--- src/rtl/beta_pipe_ctrl_if.sv ---
// Beta pipeline control bus: fetch-side inputs and the
// per-stage decode/writeback controls returned by the controller.
interface beta_pipe_ctrl_if;
    logic        instr_valid;
    logic [31:0] instr;
    logic        branch_taken;
    logic        stall;
    logic        stall_cnt_clr;
    logic        fetch_adv;
    logic [14:0] ir_decode;
    logic [14:0] ir_exec;
    logic [14:0] ir_mem;
    logic [14:0] ir_wb;
    logic        opcode_type_op;
    logic        op_ld_or_ldr_exec;
    logic        op_ld_or_ldr_mem;
    logic        op_ld_or_ldr_wb;
    logic [4:0]  ra1;
    logic [4:0]  ra2;
    logic        we;
    logic [4:0]  wa;
    logic [15:0] stall_cnt;

    modport master (
        output instr_valid, instr, branch_taken, stall, stall_cnt_clr,
        input  fetch_adv, ir_decode, ir_exec, ir_mem, ir_wb,
        input  opcode_type_op, op_ld_or_ldr_exec, op_ld_or_ldr_mem,
        input  op_ld_or_ldr_wb, ra1, ra2, we, wa, stall_cnt
    );

    modport slave (
        input  instr_valid, instr, branch_taken, stall, stall_cnt_clr,
        output fetch_adv, ir_decode, ir_exec, ir_mem, ir_wb,
        output opcode_type_op, op_ld_or_ldr_exec, op_ld_or_ldr_mem,
        output op_ld_or_ldr_wb, ra1, ra2, we, wa, stall_cnt
    );
endinterface

--- src/rtl/beta_pipe_ctrl.sv ---
// Beta 5-stage pipeline controller: tracks decode/exec/mem/wb
// instruction state, handles stall/annul and derives RF controls.
module beta_pipe_ctrl (
    input  logic            clk,
    input  logic            rst_n,
    beta_pipe_ctrl_if.slave bus
);

    typedef struct packed {
        logic        v;
        logic [5:0]  op;
        logic [14:0] f;
    } stage_t;

    localparam stage_t BUBBLE = '{v: 1'b0, op: 6'h00, f: 15'h7FFF};

    stage_t dec_q, ex_q, mem_q, wb_q;
    stage_t fetched;
    logic   annul;
    logic [15:0] cnt_q;
    logic   unused_instr;

    function automatic logic is_ld(input stage_t s);
        return s.v && (s.op == 6'h18 || s.op == 6'h1F);
    endfunction

    function automatic logic writes_rf(input logic [5:0] op);
        logic r;
        r = 1'b0;
        unique case (1'b1)
            op[5]:        r = 1'b1;
            op == 6'h18:  r = 1'b1;
            op == 6'h1B:  r = 1'b1;
            op == 6'h1C:  r = 1'b1;
            op == 6'h1D:  r = 1'b1;
            op == 6'h1F:  r = 1'b1;
            default:      r = 1'b0;
        endcase
        return r;
    endfunction

    assign unused_instr = ^bus.instr[10:0];

    assign fetched = '{v: 1'b1, op: bus.instr[31:26], f: bus.instr[25:11]};
    assign annul   = bus.branch_taken && dec_q.v;

    // Stage advance: stall holds decode and injects an exec bubble,
    // a taken branch annuls the instruction being fetched.
    always_ff @(posedge clk or negedge rst_n) begin
        if (!rst_n) begin
            dec_q <= BUBBLE;
            ex_q  <= BUBBLE;
            mem_q <= BUBBLE;
            wb_q  <= BUBBLE;
        end else begin
            wb_q  <= mem_q;
            mem_q <= ex_q;
            if (bus.stall) begin
                ex_q <= BUBBLE;
            end else begin
                ex_q <= dec_q;
                if (annul || !bus.instr_valid) begin
                    dec_q <= BUBBLE;
                end else begin
                    dec_q <= fetched;
                end
            end
        end
    end

    // Saturating stall counter, clear wins over increment.
    always_ff @(posedge clk or negedge rst_n) begin
        if (!rst_n) begin
            cnt_q <= 16'h0000;
        end else if (bus.stall_cnt_clr) begin
            cnt_q <= 16'h0000;
        end else if (bus.stall && cnt_q != 16'hFFFF) begin
            cnt_q <= cnt_q + 16'h0001;
        end
    end

    assign bus.stall_cnt = cnt_q;
    assign bus.fetch_adv = !bus.stall;

    assign bus.ir_decode = dec_q.f;
    assign bus.ir_exec   = ex_q.f;
    assign bus.ir_mem    = mem_q.f;
    assign bus.ir_wb     = wb_q.f;

    assign bus.opcode_type_op = dec_q.v && (dec_q.op[5:4] == 2'b10);

    assign bus.op_ld_or_ldr_exec = is_ld(ex_q);
    assign bus.op_ld_or_ldr_mem  = is_ld(mem_q);
    assign bus.op_ld_or_ldr_wb   = is_ld(wb_q);

    assign bus.ra1 = dec_q.f[9:5];
    assign bus.ra2 = (dec_q.op[5:4] == 2'b10) ? dec_q.f[4:0]
                                              : dec_q.f[14:10];

    assign bus.wa = wb_q.f[14:10];
    assign bus.we = wb_q.v && (wb_q.f[14:10] != 5'd31)
                    && writes_rf(wb_q.op);

endmodule

--- src/flat_wrapper.sv ---
// flat-port wrapper written by rule: the top's interface ports become plain ports
module beta_pipe_ctrl_flat 
  (clk, rst_n, bus_instr_valid, bus_instr, bus_branch_taken, bus_stall, bus_stall_cnt_clr, bus_fetch_adv, bus_ir_decode, bus_ir_exec, bus_ir_mem, bus_ir_wb, bus_opcode_type_op, bus_op_ld_or_ldr_exec, bus_op_ld_or_ldr_mem, bus_op_ld_or_ldr_wb, bus_ra1, bus_ra2, bus_we, bus_wa, bus_stall_cnt);
  beta_pipe_ctrl_if bus_i ();
  input  logic clk;
  input  logic rst_n;
  input wire logic [$bits(bus_i.instr_valid)-1:0] bus_instr_valid;
  input wire logic [$bits(bus_i.instr)-1:0] bus_instr;
  input wire logic [$bits(bus_i.branch_taken)-1:0] bus_branch_taken;
  input wire logic [$bits(bus_i.stall)-1:0] bus_stall;
  input wire logic [$bits(bus_i.stall_cnt_clr)-1:0] bus_stall_cnt_clr;
  output wire logic [$bits(bus_i.fetch_adv)-1:0] bus_fetch_adv;
  output wire logic [$bits(bus_i.ir_decode)-1:0] bus_ir_decode;
  output wire logic [$bits(bus_i.ir_exec)-1:0] bus_ir_exec;
  output wire logic [$bits(bus_i.ir_mem)-1:0] bus_ir_mem;
  output wire logic [$bits(bus_i.ir_wb)-1:0] bus_ir_wb;
  output wire logic [$bits(bus_i.opcode_type_op)-1:0] bus_opcode_type_op;
  output wire logic [$bits(bus_i.op_ld_or_ldr_exec)-1:0] bus_op_ld_or_ldr_exec;
  output wire logic [$bits(bus_i.op_ld_or_ldr_mem)-1:0] bus_op_ld_or_ldr_mem;
  output wire logic [$bits(bus_i.op_ld_or_ldr_wb)-1:0] bus_op_ld_or_ldr_wb;
  output wire logic [$bits(bus_i.ra1)-1:0] bus_ra1;
  output wire logic [$bits(bus_i.ra2)-1:0] bus_ra2;
  output wire logic [$bits(bus_i.we)-1:0] bus_we;
  output wire logic [$bits(bus_i.wa)-1:0] bus_wa;
  output wire logic [$bits(bus_i.stall_cnt)-1:0] bus_stall_cnt;
  assign bus_i.instr_valid = bus_instr_valid;
  assign bus_i.instr = bus_instr;
  assign bus_i.branch_taken = bus_branch_taken;
  assign bus_i.stall = bus_stall;
  assign bus_i.stall_cnt_clr = bus_stall_cnt_clr;
  assign bus_fetch_adv = bus_i.fetch_adv;
  assign bus_ir_decode = bus_i.ir_decode;
  assign bus_ir_exec = bus_i.ir_exec;
  assign bus_ir_mem = bus_i.ir_mem;
  assign bus_ir_wb = bus_i.ir_wb;
  assign bus_opcode_type_op = bus_i.opcode_type_op;
  assign bus_op_ld_or_ldr_exec = bus_i.op_ld_or_ldr_exec;
  assign bus_op_ld_or_ldr_mem = bus_i.op_ld_or_ldr_mem;
  assign bus_op_ld_or_ldr_wb = bus_i.op_ld_or_ldr_wb;
  assign bus_ra1 = bus_i.ra1;
  assign bus_ra2 = bus_i.ra2;
  assign bus_we = bus_i.we;
  assign bus_wa = bus_i.wa;
  assign bus_stall_cnt = bus_i.stall_cnt;
  beta_pipe_ctrl u_core (.clk(clk), .rst_n(rst_n), .bus(bus_i));
endmodule
--- config.mk ---
export PLATFORM = ihp-sg13g2
export DESIGN_NAME = beta_pipe_ctrl_flat
export DESIGN_NICKNAME = d
export VERILOG_FILES = /design/src/rtl/beta_pipe_ctrl_if.sv /design/src/rtl/beta_pipe_ctrl.sv /design/src/flat_wrapper.sv
export SDC_FILE = /design/constraint.sdc
export NUM_CORES = 1
export LEC_CHECK = 0
export BUFFER_PORTS_ARGS = -buffer_cell sg13g2_buf_4
export CORE_MARGIN = 17
export CORE_UTILIZATION = 47
export DETAILED_ROUTE_END_ITERATION = 12
export GPL_ROUTABILITY_DRIVEN = 0
export PLACE_DENSITY_LB_ADDON = 0.08
export SLEW_MARGIN = 15
export SYNTH_ARGS = -nofsm -noshare
export SYNTH_HDL_FRONTEND = slang
export SYNTH_SLANG_ARGS = --single-unit
--- constraint.sdc ---
create_clock -name clk -period 2.5 [get_ports clk]
set_clock_uncertainty 0.05 [all_clocks]
set_input_delay 0.5 -clock clk [delete_from_list [all_inputs] [get_ports clk]]
set_output_delay 0.5 -clock clk [all_outputs]
set_load 0.01 [all_outputs]
==> Word level (Yosys, flattened, before mapping) <==
Index checks and enable logic that the tools add are counted.
{ "totals": {"regBits": 104, "input_bits": 38} }
{ "op_classes": {"addsub": 1, "n_eq_ne": 12, "n_mux": 6, "n_reduce_logical": 16} }
{ "ops": {"columns": ["op", "count"], "rows": [
  ["$eq 6x5->1 const B", 9],
  ["$mux 22", 2],
  ["$mux 16", 2],
  ["$add 16x1->16 const B", 1],
  ["$ne 16x16->1 const B", 1],
  ["$logic_and 1x1->1", 8],
  ["$reduce_or 6->1", 1],
  ["$mux 5", 1],
  ["$ne 5x5->1 const B", 1],
  ["$logic_or 1x1->1", 4],
  ["$eq 2x2->1 const B", 1],
  ["$logic_not 1->1", 2],
  ["$reduce_bool 2->1", 1],
  ["$mux 1", 1]
]} }

==> Depth between registers and ports, before layout <==
{ "depth": {"depth_word": 4, "mapped_depth": 5, "ltp_nobuf": 4} }

==> Worst setup path before layout <==
No wires, ideal clock.
{ "synth_path": {"path_type": "input -> register", "from": "in bus_stall", "to": "reg u_core.cnt_q[14], in the netlist u_core.bus.stall_cnt[14]", "setup_ps": 138, "arrival_ps": 1157, "required_ps": 2312, "path_slack_ps": 1155, "cell_stages": 5, "path_buffers": 1, "cell_sequence": "and4_1 -> buf_2 -> and4_1 -> nand3_1 -> a221oi_1"} }
{ "synth_via": {"elab_chain_cells": 2} }
{ "synth_lines": {"columns": ["element", "line", "rtl"], "rows": [
  ["from (decl)", "flat_wrapper.sv:10", "input wire logic [$bits(bus_i.stall)-1:0] bus_stall;"],
  ["$logic_and 1x1->1", "beta_pipe_ctrl.sv:77", "end else if (bus.stall && cnt_q != 16'hFFFF) begin"],
  ["$reduce_bool 2->1 (no line)", null, null],
  ["to (signal assigned)", "beta_pipe_ctrl.sv:78", "cnt_q <= cnt_q + 16'h0001;"],
  ["to (decl)", "beta_pipe_ctrl.sv:20", "logic [15:0] cnt_q;"]
]} }
Every way passes these cells.
A chain may end at the register's enable or synchronous reset.

==> Worst setup path after layout <==
{ "layout_path": {"from": "reg u_core.dec_q[20] in the netlist's numbering", "to": "out bus_ra2[2]"} }
{ "layout_via": {"elab_chain_cells": 2} }
{ "layout_lines": {"columns": ["element", "line", "rtl"], "rows": [
  ["from (decl)", "beta_pipe_ctrl.sv:17", "stage_t dec_q, ex_q, mem_q, wb_q;"],
  ["from (signal assigned)", "beta_pipe_ctrl.sv:65", "dec_q <= fetched;"],
  ["$eq 2x2->1", "beta_pipe_ctrl.sv:97", "assign bus.ra2 = (dec_q.op[5:4] == 2'b10) ? dec_q.f[4:0]"],
  ["$mux 5", "beta_pipe_ctrl.sv:97", null],
  ["to (decl)", "flat_wrapper.sv:22", "output wire logic [$bits(bus_i.ra2)-1:0] bus_ra2;"]
]} }
Every way passes these cells.

==> results.ini <==
[worst_setup_path]
cp-start-kind=register
r2r_setup_slack_ns=1.21
rr_startpoint=u_core.bus.stall_cnt[12]
slowest_delay_ns=0.19
worstPathRequired_ns=1.95
cp.arrival_ns=1.17
critPathBufInv=2
cp_num_cells=5
reg2reg_to=u_core.bus.stall_cnt[1]
critical_path.top_delay_family=buffers and inverters
cp_cell_sequence=nor2b_1 > buf_1 > nor2_1 > a21oi_1 > buf_4
critPathKind=register to output port
critical_path.startpoint=u_core.dec_q[20]
worst_path_max_delay_cell=dfrbpq_1
endpoint=bus_ra2[2]
rr_worst_depth=4
crit_path_max_fanout=8
crit_path_end_kind=output port

[drt]
drtIter0Drc=122
vias=2658
first_pass_iters=4
ant_nets=0
drc=0
wirelength_metal2_mm=6.890
wl_metal3_mm=5.233
metal4_length_microns=62
routed_wl_mm=12.19
wl_per_cell_microns=23.75
vias_per_cell=5.181

[cells_and_area]
utilization_pct=59.58
antenna_cells=0
fill_cells=798
drive_gt1_share_pct=28.07
fin_nets=545
synthToLayoutAreaGrowth_pct=23.83
instances_no_fill=513
final_area_sq_um=9419

[timing]
timing.final.ws_setup_ns=0.7766
hold_viol_final=0
setup_tns_ns=0
drv_fanout=1
fmax_ghz=0.5802
fin_crit_sh_pct=68.94
relSlewSlack_pct=84.62
setup_viol=0
rsz0062_at_grt=false
final_max_slew_viol_count=0
tightest_slew_ns=0.3857
period_needed_ns=1.723

[floorplan]
die_w_microns=161.2
die_h_microns=161.2
n_tap_cell=0
initial_core_util_pct=48.12
boundaryPins=135
die-area_sq_um=25990
coreArea_sq_um=15810
rows=33

[cts]
clockBufferDepth=2
clk_pin_slew_ns=0.04
cts_htree_levels=4
cts_sinks=104
cts_inserted_buffers=17
cts_root_buffer=buf_4
cts_tree=built
cts_setup_buffers=0
cts_resized=0
holdBufCountCts=0
insertion_delay_ns=0.33

[synthesis]
synthTopCellsByArea=dfrbpq_1, buf_1, inv_1
synth_most_common_cell=dfrbpq_1
syn_nets=459
syn_avg_cell_area_sq_um=18.07
yosysTopAreaCell=dfrbpq_1
synth_cell_types=25
synth-seq-cells=104
syn-cell-area_sq_um=7606
yosysSeqAreaShare_pct=66.99
synth_top_cell_area_share_pct=66.99
synthFlopType=dfrbpq_1
syn_inst=421
synth_common_cells=dfrbpq_1, buf_1, inv_1, nor2_1
synth_warnings=1

[placement]
dp.final_hpwl_mm=9.663
placed_area_sq_um=8983
dp_cells=488
pre_cts_ws_ns=0.8850
io_buffers=123

[grt]
grt.overflow.total=0
antenna_found_initial=0
grt_pass1_wl_mm=19.28
grt.total_usage_pct=6.662
grt_max_degree=17
grt_pass1_vias=2814

[power_and_ir_drop]
leakage_nw=464.5
peakVddDrop_uv=6313
pwr_density_cell_nw_per_um2=368.5

[min_path]
worstHoldPathType=register to register

[run_status]
violations=max-fanout violations
status=finished, violations left

[run]
cap_viol_max_count=0

-- cells by family (layout without fill, tap and decap cells) --
kind of cell | after synthesis | in the layout | share of synthesized area (%)
AO/OA/AOI/OAI | 51 | 51 | 6.533
AND/OR/NAND/NOR | 103 | 103 | 12.31
multiplexers | 3 | 3 | 0.7157
buffers and inverters | 160 | 252 | 13.45
flip-flops | 104 | 104 | 66.99
-- cell usage in the layout, fill, tap and decap left out, types with 9 or more instances in the layout --
cell      Yosys  final
buf_4         0    124
dfrbpq_1    104    104
inv_1        78     86
nor2_1       28     28
buf_1        80     25
o21ai_1      23     23
nand2_1      23     23
a21oi_1      17     17
buf_8         0     16
nor2b_1       9      9
-- routing by layer --
| layer | GRT usage [%] | part of all wire (%) | up-vias |
|---|---|---|---|
| Metal1 | - | - | 1519 |
| Metal2 | 17.26 | 57 | 1122 |
| Metal3 | 10.20 | 43 | 17 |
| Metal4 | 0 | 0.51 | 0 |
| Metal5 | 0 | 0 | - |
-- where the power goes --
group,total (mW),internal [mW],switching (mW)
logic,0.229,0.118,0.110
registers,2.37,2.35,0.0243
clock network,0.867,0.492,0.375
total,3.47,2.96,0.509
-- per-stage QoR --
| stage | power, mW | hold slack, ns |
|---|---|---|
| final | 3.471 | 0.1534 |
| after global routing | 3.589 | 0.1569 |
| after CTS | 3.508 | 0.1526 |
| after detailed placement | 2.634 | 0.1448 |
| after global placement | 2.630 | 0.1444 |
| after floorplan | 2.492 | 0.1430 |
-- area by class of cell --
| class | instances | area [sq um] | area share, % |
|---|---|---|---|
| clock buffers | 17 | 391.9 | 4.161 |
| clock inverters | 8 | 43.55 | 0.4623 |
| inverters | 78 | 424.6 | 4.508 |
| multi-input cells | 157 | 1488 | 15.80 |
| flip-flops and latches | 104 | 5095 | 54.09 |
| repair buffers | 149 | 1976 | 20.98 |
-- sequential cells by signal (all words and copies together) (netlist names), 15 cells and up --
name / count
u_core.bus.ir_decode: 15
u_core.bus.ir_exec: 15
u_core.bus.ir_mem: 15
u_core.bus.ir_wb: 15
u_core.bus.stall_cnt: 16
-- worst min path at each step --
stage                                       from                    end  slack [ns]  cells past startpoint
after floorplan            u_core.bus.ir_exec[0]   u_core.bus.ir_mem[0]        0.14                      0
after global placement     u_core.bus.ir_exec[0]   u_core.bus.ir_mem[0]        0.14                      0
after detailed placement   u_core.bus.ir_exec[0]   u_core.bus.ir_mem[0]        0.14                      0
after CTS                 u_core.bus.ir_exec[13]  u_core.bus.ir_mem[13]        0.15                      0
after global routing       u_core.bus.ir_exec[0]   u_core.bus.ir_mem[0]        0.16                      0
final                     u_core.bus.ir_exec[13]  u_core.bus.ir_mem[13]        0.15                      0
No activity file was read; power rests on OpenSTA's default activity.
